===== src/rtl/switch_debounce_pkg.sv =====
// Shared constants and helpers for the multi-channel switch debouncer.
package switch_debounce_pkg;

    localparam int   DEF_TICKS       = 3;
    localparam logic DEF_RESET_LEVEL = 1'b1;

    // Width of a counter holding 0..ticks, never narrower than one bit.
    function automatic int cnt_width(input int ticks);
        int w;
        w = $clog2(ticks + 1);
        return (w < 1) ? 1 : w;
    endfunction

endpackage


===== src/rtl/switch_debounce_channel.sv =====
// One debouncer channel: stable-level counter, debounced level and edge pulses.
module switch_debounce_channel
    import switch_debounce_pkg::*;
#(
    parameter int   TICKS       = DEF_TICKS,
    parameter logic RESET_LEVEL = DEF_RESET_LEVEL
) (
    input  logic swclock,
    input  logic reset,
    input  logic swtick,
    input  logic s,
    output logic dbsw,
    output logic rise,
    output logic fall,
    output logic busy
);

    localparam int            CW   = cnt_width(TICKS);
    localparam logic [CW-1:0] LAST = CW'(TICKS - 1);

    logic [CW-1:0] cnt_q, cnt_d;
    logic          dbsw_q, dbsw_d;
    logic          rise_q, rise_d;
    logic          fall_q, fall_d;

    // Count ticks of disagreement; any agreeing sample clears the count at once.
    always_comb begin
        dbsw_d = dbsw_q;
        cnt_d  = cnt_q;
        rise_d = 1'b0;
        fall_d = 1'b0;
        if (s == dbsw_q) begin
            cnt_d = '0;
        end else if (swtick) begin
            if (cnt_q == LAST) begin
                dbsw_d = s;
                cnt_d  = '0;
                rise_d = s;
                fall_d = ~s;
            end else begin
                cnt_d = cnt_q + 1'b1;
            end
        end
    end

    // Channel state register; reset drops any pending change without a pulse.
    always_ff @(posedge swclock) begin
        if (reset) begin
            dbsw_q <= RESET_LEVEL;
            cnt_q  <= '0;
            rise_q <= 1'b0;
            fall_q <= 1'b0;
        end else begin
            dbsw_q <= dbsw_d;
            cnt_q  <= cnt_d;
            rise_q <= rise_d;
            fall_q <= fall_d;
        end
    end

    assign dbsw = dbsw_q;
    assign rise = rise_q;
    assign fall = fall_q;
    assign busy = |cnt_q;

endmodule


===== src/rtl/switch_debounce_multi.sv =====
// Multi-channel switch debouncer top.
// Define SWITCH_DEBOUNCE_SYNC_EN to put a 2-flop synchroniser on every input
// (adds 2 swclock cycles of latency); otherwise sw must already be synchronous.
module switch_debounce_multi
    import switch_debounce_pkg::*;
#(
    parameter int   CHANNELS    = 8,
    parameter int   TICKS       = DEF_TICKS,
    parameter logic RESET_LEVEL = DEF_RESET_LEVEL
) (
    input  logic                swclock,
    input  logic                reset,
    input  logic                swtick,
    input  logic [CHANNELS-1:0] sw,
    output logic [CHANNELS-1:0] dbsw,
    output logic [CHANNELS-1:0] dbsw_neg,
    output logic [CHANNELS-1:0] rise,
    output logic [CHANNELS-1:0] fall,
    output logic [CHANNELS-1:0] busy,
    output logic                any_change
);

    logic [CHANNELS-1:0] s;

`ifdef SWITCH_DEBOUNCE_SYNC_EN
    logic [CHANNELS-1:0] sync1_q, sync1_d;
    logic [CHANNELS-1:0] sync2_q, sync2_d;

    // Synchroniser next-state: shift raw levels through two stages.
    always_comb begin
        sync1_d = sw;
        sync2_d = sync1_q;
    end

    // Synchroniser flops start at the reset level so no false edge is seen.
    always_ff @(posedge swclock) begin
        if (reset) begin
            sync1_q <= {CHANNELS{RESET_LEVEL}};
            sync2_q <= {CHANNELS{RESET_LEVEL}};
        end else begin
            sync1_q <= sync1_d;
            sync2_q <= sync2_d;
        end
    end

    assign s = sync2_q;
`else
    assign s = sw;
`endif

    for (genvar i = 0; i < CHANNELS; i++) begin : g_ch
        switch_debounce_channel #(
            .TICKS       (TICKS),
            .RESET_LEVEL (RESET_LEVEL)
        ) u_ch (
            .swclock (swclock),
            .reset   (reset),
            .swtick  (swtick),
            .s       (s[i]),
            .dbsw    (dbsw[i]),
            .rise    (rise[i]),
            .fall    (fall[i]),
            .busy    (busy[i])
        );
    end

    assign dbsw_neg   = ~dbsw;
    assign any_change = |(rise | fall);

endmodule


===== config.mk =====
export PLATFORM = ihp-sg13g2
export DESIGN_NAME = switch_debounce_multi
export DESIGN_NICKNAME = d
export VERILOG_FILES = /design/src/rtl/switch_debounce_pkg.sv /design/src/rtl/switch_debounce_channel.sv /design/src/rtl/switch_debounce_multi.sv
export SDC_FILE = /design/constraint.sdc
export NUM_CORES = 1
export LEC_CHECK = 0
export BUFFER_PORTS_ARGS = -buffer_cell sg13g2_buf_2
export CAP_MARGIN = 10
export CELL_PAD_IN_SITES_DETAIL_PLACEMENT = 1
export CELL_PAD_IN_SITES_GLOBAL_PLACEMENT = 1
export CORE_MARGIN = 30
export CORE_UTILIZATION = 30
export CTS_CLUSTER_DIAMETER = 200
export CTS_CLUSTER_SIZE = 4
export DETAILED_ROUTE_END_ITERATION = 16
export PLACE_DENSITY_LB_ADDON = 0.1
export SLEW_MARGIN = 20
export SYNTH_ARGS = -nofsm -noshare
export SYNTH_HDL_FRONTEND = slang
export SYNTH_SLANG_ARGS = --single-unit
export TNS_END_PERCENT = 10

===== constraint.sdc =====
create_clock -name swclock -period 0.8 [get_ports swclock]
set_clock_uncertainty 0.1 [all_clocks]
set_input_delay 0 -clock swclock [delete_from_list [all_inputs] [get_ports swclock]]
set_output_delay 0 -clock swclock [all_outputs]
set_load 0.03 [all_outputs]

# Word-level counts from Yosys, hierarchy flattened
# Cells that the tools add are included.
# word_totals
regBits	40
inputBits	11
out_inout_bits	41
elab_cells	124
# classes
addsub	8
n_eq_ne	16
n_mux	8
bitwise	27
n_reduce_logical	33
# ops
operator	count
$reduce_or A2 Y1	16
$reduce_or A4 Y1	8
$not A1 Y1	25
$reduce_and A3 Y1	8
$add A2 B1 Y2 const B	8
$eq A2 B2 Y1 const B	8
$mux W2	8
$eq A1 B1 Y1	8
$not A8 Y8	1
$or A8 B8 Y8	1
$reduce_or A8 Y1	1

# Logic depth before layout (Yosys ltp)
# Gate-level depths: netlist (run 1).
# depth
word_depth	3
mapped_depth	5
mapped_depth_nobuf	3

# Hierarchy
# Synthesis (run 1) repeated with hierarchy kept, for this count alone.
# hier_totals
hier_cells	189
area_unflattened_um2	3382.0
# by_module_without_submodules
module	n_inst	cells_per_inst	area_per_inst_um2	seq_area_each_um2
switch_debounce_channel	8	22	406.4	244.9
switch_debounce_multi	1	13	130.6	0.0

# Least setup slack after synthesis (run 1)
# Ideal clock, no wire load.
# synth_path
path_type	register -> register
from	reg g_ch[0].u_ch.dbsw_q
to	reg g_ch[0].u_ch.cnt_q[0]
setup_ns	0.138
t_arrival_ns	0.547
required_time_ns	0.562
slack_ns	0.015
path_stages_with_launch	4
path_buffers	0
period_less_slack_ns	0.785
path_cell_list	dfrbpq_1 > inv_1 > nand2_1 > a221oi_1
# synth_via
elab_chain_cells	2
# synth_rtl
item	line	source
start, declared	switch_debounce_channel.sv:22	logic dbsw_q, dbsw_d;
start signal, assigned	switch_debounce_channel.sv:54	dbsw_q <= dbsw_d;
$eq A1 B1 Y1	switch_debounce_channel.sv:32	if (s == dbsw_q) begin
$reduce_or A2 Y1 (no line)	--	
end signal, assigned	switch_debounce_channel.sv:55	cnt_q <= cnt_d;
end, declared	switch_debounce_channel.sv:21	logic [CW-1:0] cnt_q, cnt_d;
# No other way between the ends.
# A chain may end at the register's enable or synchronous reset.

# Final worst setup path (run 1)
# layout_path
from	reg g_ch[3].u_ch.fall_q
to	out any_change
# layout_via
elab_chain_cells	2
# layout_rtl
item	line	source
start, declared	switch_debounce_channel.sv:24	logic fall_q, fall_d;
start signal, assigned	switch_debounce_channel.sv:57	fall_q <= fall_d;
$or A8 B8 Y8	switch_debounce_multi.sv:68	assign any_change = |(rise | fall);
$reduce_or A8 Y1	switch_debounce_multi.sv:68	
end, declared	switch_debounce_multi.sv:20	output logic any_change
# No other way between the ends.

==> impl_metrics.json, run 1 <==
{
  "outcome": "finished with violations",
  "failed_checks": "negative hold slack, negative setup slack",
  "pre_cts_slack_ps": -35.95,
  "hold_ws_ps": -27.52,
  "synth_seq_area_share_pct": 53.84,
  "cts.htree.levels": 3,
  "detail_route.first_pass.iterations": 4,
  "final-instance-count-excl-fill": 329,
  "cellLeakagePower_uw": 0.4396,
  "number_of_design_rule_violations_left_after_detail_routing": 0,
  "max_rail_drop_vdd_mv": 9.487,
  "timing.critical_path.to_type": "output port",
  "path_max_fanout": 2,
  "start_kind": "flop",
  "hold_path_class": "primary input to flop",
  "finalSetupViolCount": 26,
  "achievable-frequency_mhz": 1069,
  "drtIter0Drc": 77,
  "start_util_pct": 30.34,
  "clock_tree_buffer_depth": 2,
  "die_area_sq_mm": 0.02895,
  "rows": 29,
  "minimum_setup_slack_in_the_final_design_ps": -135.4,
  "grt_setup_unrepaired": "yes",
  "worst_ep_required_time_ps": 700,
  "gp_congestion": 0.5014,
  "r2r_slack_ps": -10,
  "yosys_warnings": 1,
  "cts_num_sinks": 40,
  "place_hpwl_um": 6384,
  "hold_path.startpoint": "swtick",
  "ys_ff_latch": 40,
  "drv_fanout": 0,
  "route.vias.total": 1673,
  "maximum_number_of_pins_on_one_net_before_global_route_repair": 9,
  "synth_largest_type_area_fraction_pct": 53.84,
  "num-fill-cells": 849,
  "floorplan.core_area_sq_mm": 0.01200,
  "netlist-cell-type-count": 19,
  "vias_per_cell": 5.085,
  "cts_tree": "done",
  "clock-root-buffer": "buf_4",
  "cts_buffer_count": 9,
  "yosys.area.top_type": "dfrbpq_1",
  "port-buffer-count": 51,
  "timing_worst_slew_pin_value_ps": 191.0,
  "maxSlewHeadroom_pct": 92.38,
  "tapCellCount": 0,
  "totalWireLength_um": 8013,
  "startpoint_of_the_lowest_slack_register_to_register_path": "g_ch[5].u_ch.cnt_q[0]",
  "crit_path_start": "g_ch[3].u_ch.fall",
  "grt_antenna_before_repair": 0,
  "area_growth_pct": 34.80,
  "first_global_vias": 1886,
  "max-cap-violations": 0,
  "fin_nets": 342,
  "util_after_layout_pct": 40.90,
  "yosys-top-cells-area": "dfrbpq_1 54%, buf_1 7.2%, a221oi_1 6.4%, nor3_1 6.0%, nand3b_1 5.2%",
  "grt_first_pass_wirelength_um": 12280,
  "placed_cells_incl_taps": 303,
  "power_per_cell_area_mw_per_mm2": 787.2,
  "final_layout_size_suffix_gt1_share_pct": 31.31,
  "top_level_ports": 52,
  "antenna_left": 0,
  "total_power_uw": 3862,
  "synth.cell_area_sq_mm": 0.003640,
  "final_min_period_over_clock_period_pct": 116.9,
  "routedWlPerCell_um": 24.36,
  "antenna-diode-count": 0,
  "globalRoute.totalOverflow": 0,
  "cts.clk_slew.worst_paths_ps": 40,
  "die_height_um": 170.1,
  "die_width_um": 170.1,
  "hold_violations": 7,
  "postSynthCellCount": 217,
  "synthesis.area_per_instance_sq_um": 16.77,
  "grt_use_total_pct": 3.915,
  "post-route-min-period_ps": 935.4,
  "critPathArrivalTime_ps": 840,
  "clock_latency_on_the_worst_skew_pair_ps": 220,
  "final-max-slew-violation-count": 0,
  "crit_type": "flop to output port"
}
-- final cells by class --
class / count / area [sq um] / share of cell area [%]
Tie cell: 40 / 290.3 / 5.917
Multi-Input combinational cell: 126 / 1344 / 27.40
Inverter: 9 / 54.43 / 1.109
Sequential cell: 40 / 1987 / 40.50
Timing Repair Buffer: 105 / 1100 / 22.41
Clock buffer: 9 / 130.6 / 2.663
-- flip-flops by register name, summed over array words and instances, names as in the netlist --
signal	count
g_ch.u_ch.dbsw	8
g_ch.u_ch.rise	8
g_ch.u_ch.cnt_q	16
g_ch.u_ch.fall	8
-- synthesized netlist by cell type (all sizes together) --
library cell and n:
or2 15, nor3 24, nand2b 9, a221oi 16
nand2 25, a21oi 8, nor4 4, nor2 8
nand4 1, tiehi 1, inv 9, nor2b 1
nand3b 15, dfrbpq 40, buf 41
-- worst max-delay path, cell delays in order, from the launching register on --
cell and delay (ps):
dfrbpq_1 190, nor4_2 160, nand4_1 120, buf_2 140
-- cell families (layout without fill, tap and decap cells) --
| logic type | count (synthesis) | in the layout | synth area share (%) |
|---|---|---|---|
| AO/OA/AOI/OAI | 24 | 24 | 8.375 |
| AND/OR/NAND/NOR | 102 | 102 | 25.52 |
| buffers and inverters | 50 | 123 | 12.06 |
| other | 1 | 40 | 0.1994 |
| flip-flops | 40 | 40 | 53.84 |
-- repair_timing --
item / CTS / global route
setup buffers: 1 / 5
hold endpoints to repair: 40 / 15
pin swaps: 8 / 10
hold buffers: 11 / 1
resized for setup: 14 / 28
setup endpoints to repair: 12 / 45
-- path summary, 6_finish.rpt --
path	endpoint	cells after the start
min reg2reg	g_ch[6].u_ch.cnt_q[0]	2
max	any_change	3
max reg2reg	g_ch[5].u_ch.dbsw	4
min	g_ch[6].u_ch.cnt_q[1]	4
-- through the flow --
stage / cell area, sq um / TNS (ps)
after floorplan: 3923 / 0
after global placement: 4378 / -20.98
after detailed placement: 4378 / -88.47
after CTS: 4774 / -1839
after global routing: 4906 / -2402
final: 4906 / -1648
-- metal layers --
metal / routed length, um / GRT usage (%) / part of all wire (%) / vias to the layer above
Metal1: - / - / - / 937
Metal2: 4163 / 9.231 / 52 / 736
Metal3: 3849 / 6.687 / 48 / 0
Metal4: 0 / 0 / 0 / 0
Metal5: 0 / 0 / 0 / -
-- cell usage in the layout, fill, tap and decap left out --
cell type      count
a21oi_1            7
a21oi_2            1
a221oi_1          16
buf_1             33
buf_2             47
buf_4             17
buf_8              6
dfrbpq_1          25
dfrbpq_2          15
dlygate4sd2_1      2
dlygate4sd3_1      9
inv_1              8
inv_4              1
nand2_1           19
nand2_2            6
nand2b_1           9
nand3b_1          15
nand4_1            1
nor2_1             8
nor2b_2            1
nor3_1            19
nor3_2             5
nor4_2             4
or2_1             15
tiehi             40
-- power breakdown --
| group | internal, uW | switching [uW] |
|---|---|---|
| Clock | 412 | 446 |
| Combinational | 153 | 157 |
| Sequential | 2680 | 12.3 |
Note: power is estimated with default switching activity, not from simulation.
==> run 2, diff against run 1 <==
==> constraint.sdc (replaced) <==
create_clock -name swclock -period 0.93 [get_ports swclock]
set_clock_uncertainty 0.1 [all_clocks]
set_input_delay 0 -clock swclock [delete_from_list [all_inputs] [get_ports swclock]]
set_output_delay 0 -clock swclock [all_outputs]
set_load 0.03 [all_outputs]
==> impl_metrics.json, run 2 (synthesized netlist as in run 1, its figures left out) <==
{
  "timing_worst_slew_pin_value_ps": 175.9,
  "max_rail_drop_vdd_mv": 3.408,
  "routedWlPerCell_um": 25.20,
  "place_hpwl_um": 6212,
  "crit_type": "flop to output port",
  "clock_tree_buffer_depth": 2,
  "floorplan.core_area_sq_mm": 0.01200,
  "most-common-layout-cells": "55 x buf_2, 40 x tiehi, 36 x dfrbpq_1, 25 x nand2_1, 23 x nor3_1",
  "route.vias.total": 1574,
  "timing.critical_path.to_type": "output port",
  "max-cap-violations": 0,
  "maxSlewHeadroom_pct": 92.98,
  "totalWireLength_um": 7762,
  "tapCellCount": 0,
  "hold_violations": 0,
  "route.metal4.wl_um": 22,
  "area_growth_pct": 24.63,
  "path_max_fanout": 2,
  "minimum_setup_slack_in_the_final_design_ps": -1.616,
  "cts.htree.levels": 3,
  "wl_metal2_um": 3977,
  "cts_num_sinks": 40,
  "regMostFlops": "g_ch.u_ch.cnt_q",
  "gp_congestion": 0.5024,
  "power_per_cell_area_mw_per_mm2": 720.6,
  "wl_metal3_um": 3762,
  "start_util_pct": 30.34,
  "drv_fanout": 0,
  "outcome": "finished with violations",
  "die_area_sq_mm": 0.02895,
  "grt_setup_unrepaired": "yes",
  "hold_path_class": "primary input to flop",
  "drtIter0Drc": 69,
  "pre_cts_slack_ps": 62.11,
  "rows": 29,
  "cts_tree": "done",
  "final-instance-count-excl-fill": 308,
  "grt_first_pass_wirelength_um": 11920,
  "antenna_left": 0,
  "antenna-diode-count": 0,
  "globalRoute.totalOverflow": 0,
  "finalSetupViolCount": 1,
  "critPathArrivalTime_ps": 830,
  "final_layout_size_suffix_gt1_share_pct": 24.03,
  "number_of_design_rule_violations_left_after_detail_routing": 0,
  "first_global_vias": 1855,
  "achievable-frequency_mhz": 1073,
  "largest_register_ffs": 16,
  "final-max-slew-violation-count": 0,
  "port-buffer-count": 51,
  "layout.cells.most_common": "buf_2",
  "grt_use_total_pct": 3.799,
  "fin_nets": 321,
  "vias_per_cell": 5.110,
  "worst_ep_required_time_ps": 830,
  "placed_cells_incl_taps": 285,
  "die_height_um": 170.1,
  "cts_buffer_count": 9,
  "top_level_ports": 52,
  "grt_antenna_before_repair": 0,
  "post-route-min-period_ps": 931.6,
  "detail_route.first_pass.iterations": 4,
  "cellLeakagePower_uw": 0.4574,
  "maximum_number_of_pins_on_one_net_before_global_route_repair": 9,
  "clock_latency_on_the_worst_skew_pair_ps": 220,
  "die_width_um": 170.1,
  "clock-root-buffer": "buf_4",
  "cts.clk_slew.worst_paths_ps": 40,
  "start_kind": "flop",
  "final_min_period_over_clock_period_pct": 100.2,
  "failed_checks": "negative setup slack",
  "r2r_slack_ps": 110
}
==> run 2: final cells by class <==
class                      instances  area, sq um
multi-input combinational        126         1285
inverter                           9        54.43
fill                             868         7461
clock buffer                       9        130.6
sequential                        40         1967
timing repair buffer              84        809.2
tie                               40        290.3
==> run 2: layer usage <==
layer / up-vias / share of wire [%] / track usage [%]
Metal5: - / 0 / 0
Metal4: 0 / 0.28 / 0
Metal3: 6 / 48 / 6.541
Metal2: 679 / 51 / 8.889
Metal1: 889 / - / -
==> run 2: where the power goes <==
part           total [uW]  switching (uW)  internal [uW]
combinational         221             123           98.0
sequential           2310            13.3           2300
clock                 734             379            355
total                3270             515           2750
==> run 2: worst max-delay path, cell delays in order, from the launching register on <==
cell	delay, ps
dfrbpq_2	200
nor4_2	150
nand4_1	120
buf_2	140
==> run 2: worst paths after layout <==
check                              from                    end  cells after the start
setup / recovery      g_ch[6].u_ch.rise             any_change                      3
hold / removal                   swtick  g_ch[0].u_ch.cnt_q[1]                      4
setup reg to reg  g_ch[2].u_ch.cnt_q[1]  g_ch[2].u_ch.cnt_q[0]                      3
hold reg to reg   g_ch[2].u_ch.cnt_q[0]  g_ch[2].u_ch.cnt_q[1]                      2
==> run 2: metrics by stage <==
| step | instance area, sq um | util, % | hold WS [ps] | total power (uW) | TNS (ps) |
|---|---|---|---|---|---|
| finish | 4536 | 37.81 | 24.46 | 3268 | -1.616 |
| global route | 4536 | 37.81 | 18.92 | 3404 | -98.41 |
| CTS | 4529 | 37.75 | 23.68 | 3314 | -35.66 |
| detailed placement | 4146 | 34.56 | 105.9 | 2535 | 0 |
| global placement | 4146 | 34.56 | 101.7 | 2534 | 0 |
| floorplan | 3923 | - | 13.75 | 2483 | 0 |
==> run 2: timing repair <==
item                       in CTS  in global routing
setup buffers                   3                  0
pin swaps                       4                  0
gates cloned                    0                  0
setup endpoints to repair       1                  2
gates resized for setup         8                  1
hold endpoints to repair       40                  0
hold buffers                   11                  0
==> run 3, diff against run 2 <==
--- a/config.mk
+++ b/config.mk
@@ -10,7 +10,8 @@
 export CELL_PAD_IN_SITES_DETAIL_PLACEMENT = 1
 export CELL_PAD_IN_SITES_GLOBAL_PLACEMENT = 1
 export CORE_MARGIN = 30
-export CORE_UTILIZATION = 30
+export CORE_UTILIZATION = 43
+export CTS_BUF_LIST = sg13g2_buf_8
 export CTS_CLUSTER_DIAMETER = 200
 export CTS_CLUSTER_SIZE = 4
 export DETAILED_ROUTE_END_ITERATION = 16
==> impl_metrics.json, run 3 (synthesized netlist as in run 1, its figures left out) <==
{
  "start_kind": "flop",
  "most-common-layout-cells": "52 x buf_2, 40 x tiehi, 39 x dfrbpq_1, 25 x nand2_1, 24 x nor3_1",
  "fin_nets": 312,
  "power_frac_clock_pct": 31.1,
  "drtIter0Drc": 122,
  "grt_antenna_before_repair": 0,
  "detail_route.first_pass.iterations": 4,
  "outcome": "complete, no violations",
  "clock_tree_buffer_depth": 2,
  "top_level_ports": 52,
  "final_area_sq_mm": 0.004558,
  "regMostFlops": "g_ch.u_ch.cnt_q",
  "tapCellCount": 0,
  "final-max-slew-violation-count": 0,
  "cts_tree": "done",
  "net_load_switching_power_uw": 575.8,
  "place_hpwl_um": 5960,
  "globalRoute.totalOverflow": 0,
  "layout.cells.most_common": "buf_2",
  "num-fill-cells": 571,
  "crit_type": "flop to output port",
  "maxSlewHeadroom_pct": 92.59,
  "timing.critical_path.to_type": "output port",
  "totalWireLength_um": 7580,
  "util_after_layout_pct": 54.80,
  "maximum_number_of_pins_on_one_net_before_global_route_repair": 9,
  "seqPwrFrac_pct": 62.9,
  "tns_ps": 0,
  "die_height_um": 152,
  "power_per_cell_area_mw_per_mm2": 810.0,
  "achievable-frequency_mhz": 1145,
  "cellLeakagePower_uw": 0.2309,
  "final_layout_size_suffix_gt1_share_pct": 23.08,
  "grt_setup_unrepaired": "no",
  "first_global_vias": 1731,
  "final_min_period_over_clock_period_pct": 93.91,
  "cts.clk_slew.worst_paths_ps": 30,
  "timing_worst_slew_pin_value_ps": 185.9,
  "floorplan.core_area_sq_mm": 0.008317,
  "placed_cells_incl_taps": 280,
  "grt_first_pass_wirelength_um": 11410,
  "antenna-diode-count": 0,
  "switching_share_pct": 15.60,
  "number_of_design_rule_violations_left_after_detail_routing": 0,
  "critPathArrivalTime_ps": 770,
  "die_area_sq_mm": 0.02310,
  "cts.htree.levels": 3,
  "clock-root-buffer": "buf_8",
  "power.share.combinational_pct": 6.0,
  "max-cap-violations": 0,
  "hold_path_class": "primary input to flop",
  "antenna_left": 0,
  "port-buffer-count": 51,
  "pre_cts_slack_ps": 105.6,
  "postPlaceCellArea_sq_mm": 0.004137,
  "max_rail_drop_vdd_mv": 8.989,
  "post-route-min-period_ps": 873.4,
  "rows": 24,
  "drv_fanout": 0,
  "largest_register_ffs": 16,
  "clock_latency_on_the_worst_skew_pair_ps": 170,
  "grt_use_total_pct": 4.485,
  "cts_num_sinks": 40,
  "routedWlPerCell_um": 25.35,
  "cts_post_setup_buffers_inserted": 0,
  "vias_per_cell": 5.291,
  "die_width_um": 152,
  "path_max_fanout": 2,
  "start_util_pct": 43.76,
  "worst_ep_required_time_ps": 830,
  "finalSetupViolCount": 0,
  "cts_buffer_count": 9,
  "gp_congestion": 0.5264,
  "final-instance-count-excl-fill": 299,
  "minimum_setup_slack_in_the_final_design_ps": 56.61,
  "hold_violations": 0,
  "route.vias.total": 1582,
  "area_growth_pct": 25.22,
  "power_report.internal_total_uw": 3116
}
==> run 3: cell count changes in the layout (fill, tap and decap cells not counted), moves of 3 or more <==
cell      previous run  this run
buf_1               18        11
buf_4                9         0
dfrbpq_1            36        39
buf_2               55        52
buf_8                0        11
dfrbpq_2             4         1
==> run 3: final timing paths <==
check                              from  depth (start not counted)  slack, ps                    end
setup / recovery      g_ch[6].u_ch.rise                          3         60             any_change
hold / removal                   swtick                          3          8  g_ch[5].u_ch.cnt_q[1]
setup reg to reg  g_ch[5].u_ch.cnt_q[0]                          2        110      g_ch[5].u_ch.fall
hold reg to reg   g_ch[2].u_ch.cnt_q[1]                          2        240  g_ch[2].u_ch.cnt_q[1]
==> run 3: final cells by class <==
class                           instances  area (sq um)  area share, %
Sequential cell                        40          1961          43.03
Timing Repair Buffer                   75         762.0          16.72
Inverter                                9         54.43          1.194
Tie cell                               40         290.3          6.369
Clock buffer                            9         212.3          4.658
Multi-Input combinational cell        126          1277          28.03
==> run 3: power groups by stage <==
stage / Clock [uW] / Combinational, uW / Sequential, uW
floorplan: 0 / 147 / 2340
global placement: 0 / 191 / 2340
detailed placement: 0 / 194 / 2340
CTS: 1180 / 221 / 2320
global route: 1240 / 241 / 2320
finish: 1150 / 221 / 2320
==> run 3: timing repair <==
| item | in CTS | in global routing |
|---|---|---|
| hold buffers | 10 | 0 |
| resized for setup | 2 | 3 |
| pin swaps | 0 | 2 |
| setup endpoints to repair | 1 | 1 |
| hold endpoints to repair | 39 | 0 |
==> run 3: through the flow <==
step,total power (uW),hold slack (ps)
global route,3799,14.85
floorplan,2483,13.75
CTS,3723,1.711
global placement,2531,100.8
finish,3692,7.522
detailed placement,2535,100.7
==> run 3: critical path: stages, from the launching register on <==
cell and delay (ps):
dfrbpq_1 180, nor4_2 160, nand4_1 120, buf_2 140
==> run 3: per-layer routing <==
metal,routed length (um),share of wire (%),global-route usage (%)
Metal2,4040,53,10.84
Metal3,3537,47,7.464
Metal4,2,0.026,0
Metal5,0,0,0
